## config.mk

```make
export PLATFORM = ihp-sg13g2
export DESIGN_NAME = tilelink_ul_master_adapter
export DESIGN_NICKNAME = d
export VERILOG_FILES = /design/src/rtl/tilelink_ul_master_adapter.sv
export SDC_FILE = /design/constraint.sdc
export NUM_CORES = 1
export LEC_CHECK = 0
export ABC_AREA = 1
export BUFFER_PORTS_ARGS = -buffer_cell sg13g2_buf_2
export CAP_MARGIN = 20
export CORE_UTILIZATION = 43
export CTS_CLUSTER_SIZE = 7
export DETAILED_ROUTE_END_ITERATION = 8
export PLACE_DENSITY = 0.82
export SYNTH_ARGS = -nofsm -noshare
export SYNTH_HDL_FRONTEND = slang
export SYNTH_SLANG_ARGS = --single-unit
export TNS_END_PERCENT = 100
```

## constraint.sdc

```tcl
create_clock -name clk -period 4.8 [get_ports clk]
set_clock_uncertainty 0.2 [all_clocks]
set_input_delay 0.96 -clock clk [delete_from_list [all_inputs] [get_ports clk]]
set_output_delay 0.96 -clock clk [all_outputs]
set_load 0.05 [all_outputs]
```

## src/rtl/tilelink_ul_master_adapter.sv

```systemverilog
// tilelink_ul_master_adapter
// Single-outstanding TileLink-UL master. Converts a host request/response
// handshake into A-channel Get/PutFullData/PutPartialData and collects the
// matching D-channel AccessAck/AccessAckData. Each transaction carries a
// rolling source ID; D beats with a foreign source are dropped as stale.
// Optional D-wait timeout is enabled by defining TL_MASTER_TIMEOUT_EN.
`timescale 1ns/1ps

module tilelink_ul_master_adapter #(
  parameter int TL_ADDR_WIDTH   = 64,
  parameter int TL_DATA_WIDTH   = 64,
  parameter int TL_STRB_WIDTH   = TL_DATA_WIDTH / 8,
  parameter int TL_SOURCE_WIDTH = 3,
  parameter int TL_SINK_WIDTH   = 3,
  parameter int TL_OPCODE_WIDTH = 3,
  parameter int TL_PARAM_WIDTH  = 3,
  parameter int TL_SIZE_WIDTH   = 8,
  parameter int TIMEOUT_CYCLES  = 1024
) (
  input  logic                       clk,
  input  logic                       reset,
  // host request
  input  logic                       req_valid,
  output logic                       req_ready,
  input  logic                       req_we,
  input  logic [TL_ADDR_WIDTH-1:0]   req_addr,
  input  logic [TL_DATA_WIDTH-1:0]   req_wdata,
  input  logic [TL_STRB_WIDTH-1:0]   req_wmask,
  // host response
  output logic                       rsp_valid,
  input  logic                       rsp_ready,
  output logic [TL_DATA_WIDTH-1:0]   rsp_rdata,
  output logic                       rsp_error,
  output logic                       rsp_timeout,
  // A channel
  output logic                       a_valid,
  output logic [TL_OPCODE_WIDTH-1:0] a_opcode,
  output logic [TL_PARAM_WIDTH-1:0]  a_param,
  output logic [TL_ADDR_WIDTH-1:0]   a_address,
  output logic [TL_SIZE_WIDTH-1:0]   a_size,
  output logic [TL_STRB_WIDTH-1:0]   a_mask,
  output logic [TL_DATA_WIDTH-1:0]   a_data,
  output logic [TL_SOURCE_WIDTH-1:0] a_source,
  input  logic                       a_ready,
  // D channel
  input  logic                       d_valid,
  input  logic [TL_OPCODE_WIDTH-1:0] d_opcode,
  input  logic [TL_PARAM_WIDTH-1:0]  d_param,
  input  logic [TL_SIZE_WIDTH-1:0]   d_size,
  input  logic [TL_SINK_WIDTH-1:0]   d_sink,
  input  logic [TL_SOURCE_WIDTH-1:0] d_source,
  input  logic [TL_DATA_WIDTH-1:0]   d_data,
  input  logic                       d_error,
  output logic                       d_ready,
  output logic                       stale_drop
);

  localparam int OFF = (TL_STRB_WIDTH > 1) ? $clog2(TL_STRB_WIDTH) : 0;
  localparam logic [TL_ADDR_WIDTH-1:0] ADDR_LOW = TL_ADDR_WIDTH'((64'd1 << OFF) - 64'd1);

  localparam logic [TL_OPCODE_WIDTH-1:0] OP_PUT_FULL    = TL_OPCODE_WIDTH'(0);
  localparam logic [TL_OPCODE_WIDTH-1:0] OP_PUT_PARTIAL = TL_OPCODE_WIDTH'(1);
  localparam logic [TL_OPCODE_WIDTH-1:0] OP_GET         = TL_OPCODE_WIDTH'(4);
  localparam logic [TL_OPCODE_WIDTH-1:0] OP_ACK         = TL_OPCODE_WIDTH'(0);
  localparam logic [TL_OPCODE_WIDTH-1:0] OP_ACK_DATA    = TL_OPCODE_WIDTH'(1);

  typedef enum logic [1:0] {
    IDLE   = 2'd0,
    A_SEND = 2'd1,
    D_WAIT = 2'd2,
    RSP    = 2'd3
  } state_t;

  state_t                     state_q, state_d;
  logic [TL_SOURCE_WIDTH-1:0] src_ctr_q;
  logic                       is_get_q;

  logic req_fire;
  logic d_beat;
  logic d_match;
  logic d_stale;
  logic to_hit;

  // Handshakes are qualified by the registered ready/valid outputs so the
  // host never sees a request accepted while req_ready is still low.
  assign req_fire = req_ready && req_valid;
  assign d_beat   = d_ready && d_valid;
  assign d_match  = d_beat && (d_source == a_source);
  assign d_stale  = d_beat && (d_source != a_source);

  // d_param, d_size and d_sink carry nothing this master needs.
  logic unused_inputs;
  assign unused_inputs = (^{d_param, d_size, d_sink}) ^ (TIMEOUT_CYCLES > 0);

`ifdef TL_MASTER_TIMEOUT_EN
  localparam int CNT_W = $clog2(TIMEOUT_CYCLES + 1);
  logic [CNT_W-1:0] to_cnt_q;

  // A matching beat in the limit cycle takes priority over the timeout.
  assign to_hit = d_ready && !d_match && (to_cnt_q == CNT_W'(TIMEOUT_CYCLES - 1));

  // D-wait cycle counter: cleared while the A beat is pending, counts D_WAIT cycles.
  always_ff @(posedge clk or posedge reset) begin
    if (reset) begin
      to_cnt_q <= '0;
    end else if (state_q == A_SEND) begin
      to_cnt_q <= '0;
    end else if (state_q == D_WAIT && !d_match) begin
      to_cnt_q <= to_cnt_q + CNT_W'(1);
    end
  end

  // Timeout flag is latched alongside the rest of the response.
  always_ff @(posedge clk or posedge reset) begin
    if (reset) begin
      rsp_timeout <= 1'b0;
    end else if (d_match) begin
      rsp_timeout <= 1'b0;
    end else if (to_hit) begin
      rsp_timeout <= 1'b1;
    end
  end
`else
  assign to_hit      = 1'b0;
  assign rsp_timeout = 1'b0;
`endif

  // Next-state decode.
  always_comb begin
    state_d = state_q;
    unique case (state_q)
      IDLE:    if (req_fire)          state_d = A_SEND;
      A_SEND:  if (a_ready)           state_d = D_WAIT;
      D_WAIT:  if (d_match || to_hit) state_d = RSP;
      RSP:     if (rsp_ready)         state_d = IDLE;
      default:                        state_d = IDLE;
    endcase
  end

  // State register plus handshake outputs registered from the next state,
  // so they are all low in reset and have no input-to-output path.
  always_ff @(posedge clk or posedge reset) begin
    if (reset) begin
      state_q   <= IDLE;
      req_ready <= 1'b0;
      a_valid   <= 1'b0;
      d_ready   <= 1'b0;
      rsp_valid <= 1'b0;
    end else begin
      state_q   <= state_d;
      req_ready <= (state_d == IDLE);
      a_valid   <= (state_d == A_SEND);
      d_ready   <= (state_d == D_WAIT);
      rsp_valid <= (state_d == RSP);
    end
  end

  // Request capture: A-channel fields are built once and held until a_ready.
  always_ff @(posedge clk or posedge reset) begin
    if (reset) begin
      a_opcode  <= '0;
      a_param   <= '0;
      a_address <= '0;
      a_size    <= '0;
      a_mask    <= '0;
      a_data    <= '0;
      a_source  <= '0;
      src_ctr_q <= '0;
      is_get_q  <= 1'b0;
    end else if (req_fire) begin
      if (!req_we) begin
        a_opcode <= OP_GET;
        a_mask   <= '1;
        a_data   <= '0;
      end else begin
        a_opcode <= (&req_wmask) ? OP_PUT_FULL : OP_PUT_PARTIAL;
        a_mask   <= req_wmask;
        a_data   <= req_wdata;
      end
      a_param   <= '0;
      a_address <= req_addr & ~ADDR_LOW;
      a_size    <= TL_SIZE_WIDTH'(OFF);
      a_source  <= src_ctr_q;
      src_ctr_q <= src_ctr_q + TL_SOURCE_WIDTH'(1);
      is_get_q  <= !req_we;
    end
  end

  // Response capture from the matching D beat (or the timeout).
  always_ff @(posedge clk or posedge reset) begin
    if (reset) begin
      rsp_rdata <= '0;
      rsp_error <= 1'b0;
    end else if (d_match) begin
      if (is_get_q) begin
        rsp_error <= d_error || (d_opcode != OP_ACK_DATA);
        rsp_rdata <= (!d_error && d_opcode == OP_ACK_DATA) ? d_data : '0;
      end else begin
        rsp_error <= d_error || (d_opcode != OP_ACK);
        rsp_rdata <= '0;
      end
    end else if (to_hit) begin
      rsp_error <= 1'b1;
      rsp_rdata <= '0;
    end
  end

  // One-cycle pulse for every discarded D beat.
  always_ff @(posedge clk or posedge reset) begin
    if (reset) begin
      stale_drop <= 1'b0;
    end else begin
      stale_drop <= d_stale;
    end
  end

endmodule

```

# Word level (Yosys, flattened, before mapping)
# Index checks and enable logic that the tools add are counted.
totals:
  reg_bits: 216
  latch_bits: 0
  ram_bits: 0
  rom_bits: 0
  input_bits: 228
  output_inout_bits: 224
  memories: 0
classes:
  add_sub_neg: 1
  mul: 0
  n_div: 0
  order_cmp: 0
  eq_ne: 10
  shift: 0
  n_mux: 14
  bitwise_logic: 0
  n_reduce_logical: 13
op_table:
  columns: ["op", "count"]
  rows:
  - ["two-way mux 64 bit", 4]
  - ["equality test 2 bit, second input constant", 4]
  - ["two-way mux 2 bit", 4]
  - ["two-way mux 8 bit", 1]
  - ["case mux 2 bit (4 select lines)", 1]
  - ["AND reduction 8 bit", 1]
  - ["logical AND 1 bit", 5]
  - ["equality test 2 x 1 -> 1 bit, second input constant", 2]
  - ["zero test 2 bit", 2]
  - ["adder 3 x 1 -> 3 bit, second input constant", 1]
  - ["equality test 3 x 1 -> 1 bit, second input constant", 1]
  - ["equality test 3 bit", 1]
  - ["two-way mux 1 bit", 3]
  - ["two-way mux 3 bit", 1]
  - ["!= test 3 x 1 -> 1 bit, second input constant", 1]
  - ["!= test 3 bit", 1]
  - ["nonzero test 3 bit", 1]
  - ["zero test 1 bit", 2]
  - ["logical OR 1 bit", 2]

# Longest topological paths before layout
# Gate-level depths: netlist (run 1).
logic_depth:
  depth_word: 5
  depth_mapped: 7
  mapped_depth_nobuf: 6

# Worst setup path before layout (run 1)
# OpenSTA, ideal clock, no wires.
synth_timing:
  kind: "input -> register"
  startpoint: "input d_source[0]"
  endpoint: "register rsp_rdata[0]"
  setup_ns: 0.122
  t_arrival_ns: 1.585
  setup_slack_ns: 2.893
  stages: 6
  path_buffers: 2
  cell_sequence: "xnor2_1 -> nand2_1 -> nor3_2 -> buf_4 -> buf_4 -> o21ai_1"
synth_via:
  elab_chain_cells: 2
synth_lines:
  columns: ["element", "line", "source"]
  rows:
  - ["from (decl)", "51", "input logic [TL_SOURCE_WIDTH-1:0] d_source,"]
  - ["equality test 3 bit", "88", "assign d_match = d_beat && (d_source == a_source);"]
  - ["logical AND 1 bit", "88", null]
  - ["to (signal assigned)", "197", "rsp_rdata <= (!d_error && d_opcode == OP_ACK_DATA) ? d_data : '0;"]
  - ["to (decl)", "32", "output logic [TL_DATA_WIDTH-1:0] rsp_rdata,"]
# Every way passes these cells.
# A chain may end at the register's enable or synchronous reset.

# Worst setup path after layout (run 1)
layout_timing:
  startpoint: "input d_source[0]"
  endpoint: "register rsp_rdata[44]"
# The elaborated chain is that of the path after synthesis.

==> impl_metrics.py, run 1 <==
metrics = {
    "clocking": {
        "clk_latency_ps": 280,
        "cts_resized": 0,
        "cts-root-buf": "buf_8",
        "cts_buffers": 40,
        "clockBufferDepth": 3,
        "cts_max_level": 3,
        "clkSinkCount": 214,
        "postCtsSetupBuffers": 0,
        "clkTransAtPathRegs_ps": 20,
        "ctsHoldBuffers": 0,
        "cts_tree": "done",
    },
    "power": {
        "power_density_nw_per_um2": 389,
        "p_leak_uw": 1.10,
        "vdd_drop_max_mv": 6.34,
    },
    "setup_path": {
        "arrival_ps": 2600,
        "critPathMaxFanout": 8,
        "cp_data_required_time_ps": 4750,
        "startpoint_type": "primary input",
        "cp-end-kind": "flop",
        "critPathKind": "in2reg",
    },
    "synthesis": {
        "synthSimpleGateAreaFrac": 0.0810,
        "synth.area.mux_share": 0.0726,
        "syn_area_per_cell_um2": 19.8,
        "ys_ff_latch": 214,
        "syn_area_um2": 15800,
        "synth_compound_area_frac": 0.0851,
        "yosysUniqueCellTypes": 23,
        "synth_xor_xnor_area_share": 0.00461,
        "synth_cells": 796,
        "synth_comb_area_leader": "buffers and inverters",
        "yosysWarnings": 1,
        "yosysSeqAreaShare": 0.666,
    },
    "timing": {
        "min_period_over_period": 0.552,
        "slew_violations": 0,
        "min_period_ps": 2650,
        "drv_fanout": 0,
        "fmax_mhz": 377,
        "fin_setup_tns_ps": 0,
        "hold_viol_final": 0,
        "slew_headroom": 0.877,
        "rsz0062_at_grt": "no",
        "whs_ps": 83.9,
        "setup_viol": 0,
        "tightest_slew_ps": 308,
    },
    "drt": {
        "drt-pass1-iter-count": 5,
        "vias": 7065,
        "viasPerCell": 5.40,
        "wirelength_mm": 38.8,
        "wl_per_cell_um": 29.7,
        "drt_iter0_drc": 446,
        "drc": 0,
        "ant_nets": 0,
    },
    "global_route": {
        "grt_first_pass_wirelength_mm": 56.6,
        "track_usage": 0.0966,
        "grt_overflow": 0,
        "grt_pass1_vias": 7427,
        "grt_max_degree": 9,
        "antenna_found_initial": 0,
    },
    "finish": {
        "seqCellArea_um2": 10500,
        "diodes": 0,
        "final_nets": 1537,
        "area_growth_pct": 36.3,
        "fill_cells": 1730,
        "drive_gt1_frac": 0.355,
        "multi_input_area_um2": 3830,
    },
    "floorplanning": {
        "start_util": 0.436,
        "die-area_um2": 51300,
        "tapCellCount": 0,
        "ios": 452,
        "die_w_um": 226,
        "die_height_um": 226,
        "coreArea_um2": 36100,
        "rows": 50,
    },
    "worst_hold_path": {
        "holdCritPathClass": "reg2reg",
    },
    "placed_design": {
        "gp_congestion": 0.613,
        "buffer_ports.inserted": 420,
        "hpwl_mm": 31.7,
    },
    "job": {
        "cap_violations": 0,
    },
    "run_status": {
        "outcome": "completed",
    },
}
stage by stage:
step	utilization	cell area [µm²]	std cells	worst slack [ps]	total power, µW
2_1_floorplan	-	15800	809	1590	5770
3_3_place_gp	0.548	19800	1267	1930	6670
3_5_place_dp	0.548	19800	1267	1890	6720
4_1_cts	0.595	21500	1309	2110	8390
5_1_grt	0.595	21500	1309	2020	8640
6_report	0.595	21500	1309	2150	8360
synth_stat cells, drive strengths merged:
master	n	area, µm²
a21o	3	38.1
a21oi	5	45.4
a22oi	8	86.8
buf	60	590
dfrbpq	214	10500
inv	154	838
mux2	63	1140
nand2	73	530
nand2b	1	9.07
nand3	64	581
nor2	5	36.3
nor2b	3	27.2
nor3	3	41.7
nor4	3	32.7
o21ai	129	1170
or2	2	18.1
tielo	1	7.26
xnor2	4	58.1
xor2	1	14.5
routing by layer:
layer | global-route usage | up-vias | routed length [µm]
Metal1 | - | 3723 | -
Metal2 | 0.227 | 3225 | 19500
Metal3 | 0.165 | 117 | 18600
Metal4 | 0.00111 | 0 | 753
Metal5 | 0 | - | 0
final cells by class:
class                           instances  share of cell area
Multi-Input combinational cell        367               0.179
Timing Repair Buffer                  518               0.211
Tie cell                               14             0.00473
Inverter                              154              0.0391
Sequential cell                       214               0.488
Clock buffer                           42              0.0786
worst max-delay path, stage by stage:
cell and delay, ps:
buf_2 60, xnor2_1 130, nand2_1 130, nor3_2 270
buf_1 200, buf_1 160, buf_1 150, buf_1 140
buf_1 190, nand3_1 130, o21ai_1 70
registers in the layout (all words and copies together) (netlist names):
signal,count
a_address,61
src_ctr_q,3
a_source,3
a_valid,1
rsp_valid,1
stale_drop,1
rsp_rdata,64
a_size,1
a_data,64
state_q,2
a_mask,8
d_ready,1
req_ready,1
a_opcode,2
rsp_error,1
worst paths after layout:
check | startpoint | endpoint | slack (ps) | cells after the start
max in group asynchronous | reset | a_data[9] | 2620 | 6
worst min-delay path | src_ctr_q[2] | src_ctr_q[2] | 80 | 1
worst max-delay path | d_source[0] | rsp_rdata[44] | 2150 | 11
worst min register to register | src_ctr_q[2] | src_ctr_q[2] | 80 | 1
min in group asynchronous | reset | a_mask[1] | 770 | 2
worst max register to register | a_source[0] | rsp_rdata[44] | 2610 | 10
where the power goes:
group | internal (µW) | switching, µW
sequential | 3570 | 283
combinational | 844 | 2020
clock | 1120 | 521
cells by family after synthesis:
| group | count (synthesis) |
|---|---|
| flip-flops | 214 |
| other | 1 |
| multiplexers | 63 |
| XOR/XNOR | 5 |
| buffers and inverters | 214 |
| AO/OA/AOI/OAI | 145 |
| AND/OR/NAND/NOR | 154 |
cell usage in the layout (no fill, tap or decap), types with 2 or more instances in the layout:
cell type and count:
tielo 14, buf_2 420, nand3_1 64, nor3_2 2
nor2b_1 3, buf_8 10, mux2_1 63, a21o_1 3
a21oi_1 5, nor4_1 3, buf_1 98, inv_1 153
buf_16 32, nand2_1 73, nor2_1 5, xnor2_1 4
or2_1 2, o21ai_1 129, a22oi_1 8, dfrbpq_1 214
Power figures use the tool's default switching activity.
==> run 2, diff against run 1 <==
Settings changed: CORE_UTILIZATION 43 to 48, PLACE_DENSITY 0.82 to 0.87.
Clock period 4.8 ns to 2.5 ns, I/O delays scaled along.
==> run 2 against run 1 <==
Sequential share of layout area is 0.36 points lower. Combinational power rose by 94%. Sequential cell count is the same. Highest routed layer unchanged. Utilization is 8.0 points higher. Design area rose by 0.74%. Critical path type unchanged. Clock-buffer cell count did not move.
==> impl_metrics.py, run 2 (synthesis gave the netlist of run 1 again) <==
metrics = {
    "drt": {
        "dr_wl_metal3_mm": 19.3,
        "viasPerCell": 5.57,
        "wl_per_cell_um": 30.9,
        "wl_metal4_um": 822,
        "drt-pass1-iter-count": 4,
        "vias": 7361,
        "drt_iter0_drc": 390,
        "drt-metal2-wl_mm": 20.8,
        "ant_nets": 0,
        "drc": 0,
        "wirelength_mm": 40.9,
    },
    "setup_path": {
        "r2r_setup_slack_ps": 700,
        "cp_num_buf_inv": 3,
        "r2r_cells": 7,
        "cp_data_required_time_ps": 2430,
        "critPathKind": "in2reg",
        "cp-end-kind": "flop",
        "slowest_stage": "nor3_2",
        "arrival_ps": 1760,
        "critPathMaxFanout": 8,
        "crit_family": "simple AND/OR/NAND/NOR gates",
        "startpoint_type": "primary input",
        "cp_cell_sequence": "buf_2 > xnor2_1 > nand2_1 > nor3_2 > buf_2 > buf_1 > nand3_1 > o21ai_1",
        "max_stage_delay_ps": 400,
        "r2r-start": "a_source[0]",
        "r2r_end": "rsp_rdata[41]",
        "critPathMostFrequentCell": "buf_2",
    },
    "clocking": {
        "cts-root-buf": "buf_8",
        "cts_max_level": 3,
        "clockBufferDepth": 3,
        "cts_tree": "done",
        "cts_buffers": 40,
        "postCtsSetupBuffers": 0,
        "clk_latency_ps": 290,
        "cts_resized": 0,
        "ctsHoldBuffers": 0,
        "clkTransAtPathRegs_ps": 20,
        "clkSinkCount": 214,
    },
    "floorplanning": {
        "coreArea_um2": 32100,
        "die_height_um": 216,
        "tapCellCount": 0,
        "die-area_um2": 46700,
        "rows": 47,
        "die_w_um": 216,
        "start_util": 0.491,
        "ios": 452,
    },
    "run_status": {
        "outcome": "completed",
    },
    "finish": {
        "top_regs": "a_data x64, rsp_rdata x64, a_address x61",
        "diodes": 0,
        "layout_common_cells": "buf_2 (432), dfrbpq_1 (214), inv_1 (153)",
        "fill_cells": 1353,
        "final_cells": 1321,
        "post-route-util": 0.674,
        "area_growth_pct": 37.3,
        "final_nets": 1549,
        "drive_gt1_frac": 0.364,
        "layout_commonest_cell": "buf_2",
    },
    "power": {
        "power_density_nw_per_um2": 748,
        "p_leak_uw": 0.854,
        "p_int_uw": 10600,
        "swShare": 0.343,
        "netSwitchingPower_uw": 5540,
        "vdd_drop_max_mv": 6.95,
        "power_frac_seq": 0.459,
        "combPwrFrac": 0.345,
        "clock_power_share": 0.197,
        "finalPower_uw": 16200,
    },
    "global_route": {
        "track_usage": 0.114,
        "antenna_found_initial": 0,
        "grt_overflow": 0,
        "grt_max_degree": 9,
        "grt_first_pass_wirelength_mm": 60.8,
        "grt_pass1_vias": 7742,
    },
    "timing": {
        "rsz0062_at_grt": "no",
        "slew_violations": 0,
        "slew_headroom": 0.807,
        "drv_fanout": 0,
        "min_period_ps": 1830,
        "tightest_slew_ps": 483,
        "min_period_over_period": 0.732,
        "hold_viol_final": 0,
        "fmax_mhz": 547,
        "setup_viol": 0,
        "fin_setup_tns_ps": 0,
    },
    "placed_design": {
        "dpl.cell_count": 1279,
        "buffer_ports.inserted": 420,
        "hpwl_mm": 32.7,
        "gp_congestion": 0.645,
    },
    "worst_hold_path": {
        "holdCritPathClass": "reg2reg",
        "min_to": "a_data[49]",
        "min_from": "a_data[49]",
        "whs_path_depth": 2,
    },
    "job": {
        "cap_violations": 0,
    },
}
-- run 2: cell types whose count changed in the layout (fill, tap and decap cells not counted), sizes merged --
cell  change
buf      +12
-- run 2: worst max path at each step --
stage	startpoint	to	slack [ps]	cells after the start
finish	d_source[1]	rsp_rdata[41]	670	8
CTS	d_source[1]	rsp_rdata[41]	680	8
detailed placement	d_source[1]	rsp_rdata[41]	420	8
floorplan	reset	a_address[10]	650	1
global placement	req_valid	a_data[41]	490	8
global route	a_source[0]	rsp_rdata[41]	580	7
-- run 2: per-layer routing --
layer   vias to the layer above  global-route usage  part of all wire
Metal5                        -                   0                 0
Metal2                     3432               0.273              0.51
Metal4                        0             0.00196             0.020
Metal3                      181               0.189              0.47
Metal1                     3748                   -                 -
-- run 2: power by group through the flow --
stage | sequential (µW) | combinational (µW) | clock [µW]
2_1_floorplan | 9890 | 1180 | 0
3_3_place_gp | 7360 | 5440 | 0
3_5_place_dp | 7420 | 5550 | 0
4_1_cts | 7410 | 5590 | 3190
5_1_grt | 7520 | 5830 | 3330
6_report | 7420 | 5580 | 3180
-- run 2: layout make-up --
| type | instances | area [µm²] | area share |
|---|---|---|---|
| Timing Repair Buffer | 530 | 4680 | 0.216 |
| Multi-Input combinational cell | 367 | 3830 | 0.177 |
| Inverter | 154 | 844 | 0.0390 |
| Tie cell | 14 | 102 | 0.00470 |
| Clock buffer | 42 | 1690 | 0.0780 |
| Sequential cell | 214 | 10500 | 0.485 |
-- run 2: worst reg2reg max path, stage by stage (launching register included) --
cell and delay, ps:
dfrbpq_1 210, xnor2_1 110, nand2_1 110, nor3_2 400, buf_2 210, buf_1 170, nand3_1 140, o21ai_1 90
-- run 2: stage by stage --
step / hold slack [ps] / worst slack [ps] / area [µm²]
floorplan: 59.9 / 652 / 15900
global placement: 70.0 / 490 / 19900
detailed placement: 80.8 / 420 / 19900
CTS: 87.4 / 682 / 21600
global route: 98.6 / 582 / 21600
finish: 86.0 / 670 / 21600
==> run 3, diff against run 2 <==
Clock period 2.5 ns to 1.7 ns, I/O delays scaled along.
==> run 3 against run 2 <==
Die area did not move. Register-to-register slack got worse by 490 ps. Worst hold slack got worse by 59 ps. Critical path type is now reg2reg. Largest cell class unchanged.
==> impl_metrics.py, run 3 (synthesis gave the netlist of run 1 again) <==
metrics = {
    "run_status": {
        "outcome": "completed",
    },
    "drt": {
        "dr_wl_metal3_mm": 19.2,
        "top_layer": "Metal4",
        "drc": 0,
        "ant_nets": 0,
        "wl_per_cell_um": 30.7,
        "wirelength_mm": 41.0,
        "drt-pass1-iter-count": 4,
        "viasPerCell": 5.55,
        "vias": 7410,
        "drt_iter0_drc": 370,
        "wl_metal4_um": 830,
        "drt-metal2-wl_mm": 20.9,
    },
    "worst_hold_path": {
        "holdCritPathClass": "in2reg",
    },
    "placed_design": {
        "hpwl_mm": 33.1,
        "placed_cell_area_um2": 20200,
        "buffer_ports.inserted": 420,
        "gp_congestion": 0.638,
    },
    "clocking": {
        "clk_latency_ps": 280,
        "cts_buffers": 40,
        "cts_tree": "done",
        "cts_resized": 0,
        "cts_max_level": 3,
        "clkSinkCount": 214,
        "cts-root-buf": "buf_8",
        "clkTransAtPathRegs_ps": 20,
        "clockBufferDepth": 3,
    },
    "power": {
        "power_frac_seq": 0.458,
        "power_density_nw_per_um2": 1090,
        "p_leak_uw": 0.851,
        "clock_power_share": 0.195,
        "netSwitchingPower_uw": 8120,
        "combPwrFrac": 0.347,
        "swShare": 0.341,
        "vdd_drop_max_mv": 24.8,
        "p_int_uw": 15700,
    },
    "timing": {
        "tightest_slew_ps": 247,
        "min_period_over_period": 0.879,
        "drv_fanout": 0,
        "hold_viol_final": 0,
        "fmax_mhz": 669,
        "slew_headroom": 0.901,
        "fin_setup_tns_ps": 0,
        "rsz0062_at_grt": "no",
        "setup_viol": 0,
        "min_period_ps": 1490,
        "slew_violations": 0,
    },
    "finish": {
        "post-route-util": 0.682,
        "top_regs": "a_data x64, rsp_rdata x64, a_address x61",
        "layout_common_cells": "buf_2 (430), dfrbpq_1 (214), inv_1 (153)",
        "area_growth_pct": 38.8,
        "stdcell_area_um2": 21900,
        "layout_commonest_cell": "buf_2",
        "diodes": 0,
        "drive_gt1_frac": 0.365,
        "final_nets": 1563,
    },
    "setup_path": {
        "critPathMostFrequentCell": "buf_8",
        "slowest_stage": "dfrbpq_1",
        "max_stage_delay_ps": 210,
        "cp-end-kind": "flop",
        "cp_data_required_time_ps": 1650,
        "critPathKind": "reg2reg",
        "cp_cell_sequence": "xnor2_1 > nand2_1 > nor3_2 > buf_8 > buf_8 > buf_1 > nand3_1 > o21ai_1",
        "startpoint_type": "flop",
        "r2r_setup_slack_ps": 210,
        "critPathMaxFanout": 8,
        "arrival_ps": 1450,
    },
    "global_route": {
        "grt_overflow": 0,
        "grt_max_degree": 9,
        "track_usage": 0.113,
        "grt_first_pass_wirelength_mm": 60.3,
        "antenna_found_initial": 0,
        "grt_pass1_vias": 7795,
    },
    "floorplanning": {
        "rows": 47,
        "coreArea_um2": 32100,
        "die_w_um": 216,
        "ios": 452,
        "die-area_um2": 46700,
        "die_height_um": 216,
        "tapCellCount": 0,
        "start_util": 0.491,
    },
    "job": {
        "cap_violations": 0,
    },
}
## run 3: changes by cell type in the layout (fill, tap and decap cells not counted), sizes merged
cell,before,now
buf,572,585
dlygate4sd3,0,1
## run 3: critical path: cells and delay by family (launching register included)
family                    cells  cell delay, ps
xor gates and xnor gates      1             120
AOI/OAI and AO/OA             1              60
buffers and inverters         3             360
DFF                           1             210
and+or+nand+nor               3             400
## run 3: metrics by stage
step                hold WS (ps)  std cells  total power, µW  worst slack, ps
finish                      26.8       1335            23800              205
global route                2.50       1335            24500             77.3
CTS                         6.07       1334            23800              204
detailed placement          73.4       1292            19100             28.4
global placement            71.1       1291            18900              141
floorplan                   59.9        809            16300             12.1
## run 3: worst paths after layout
| check | startpoint | end | cells after the start |
|---|---|---|---|
| max | a_source[0] | rsp_rdata[31] | 8 |
| min reg2reg | src_ctr_q[2] | src_ctr_q[2] | 1 |
| max reg2reg | a_source[0] | rsp_rdata[31] | 8 |
| min | d_data[8] | rsp_rdata[8] | 3 |
| min in group asynchronous | reset | rsp_rdata[27] | 3 |
| max in group asynchronous | reset | a_data[17] | 4 |
## run 3: final cells by class
type,count,area (µm²)
Sequential cell,214,10500
Fill cell,1309,10200
Timing Repair Buffer,544,4910
Multi-Input combinational cell,367,3830
Clock buffer,42,1690
Inverter,154,844
Tie cell,14,102
## run 3: power groups by stage
stage          Clock (µW)  Sequential, µW  Combinational [µW]
2_1_floorplan           0           14500                1730
3_3_place_gp            0           10800                8070
3_5_place_dp            0           10900                8230
4_1_cts              4670           10900                8270
5_1_grt              4860           11100                8620
6_report             4640           10900                8260
## run 3: timing repair
action,4_1_cts,5_1_grt
hold buffers,0,1
setup buffers,0,0
endpoints found under the hold margin,0,1
## run 3: per-layer routing
layer	up-vias	GRT usage
Metal2	3444	0.273
Metal1	3793	-
Metal5	-	0
Metal3	173	0.186
Metal4	0	0.000653
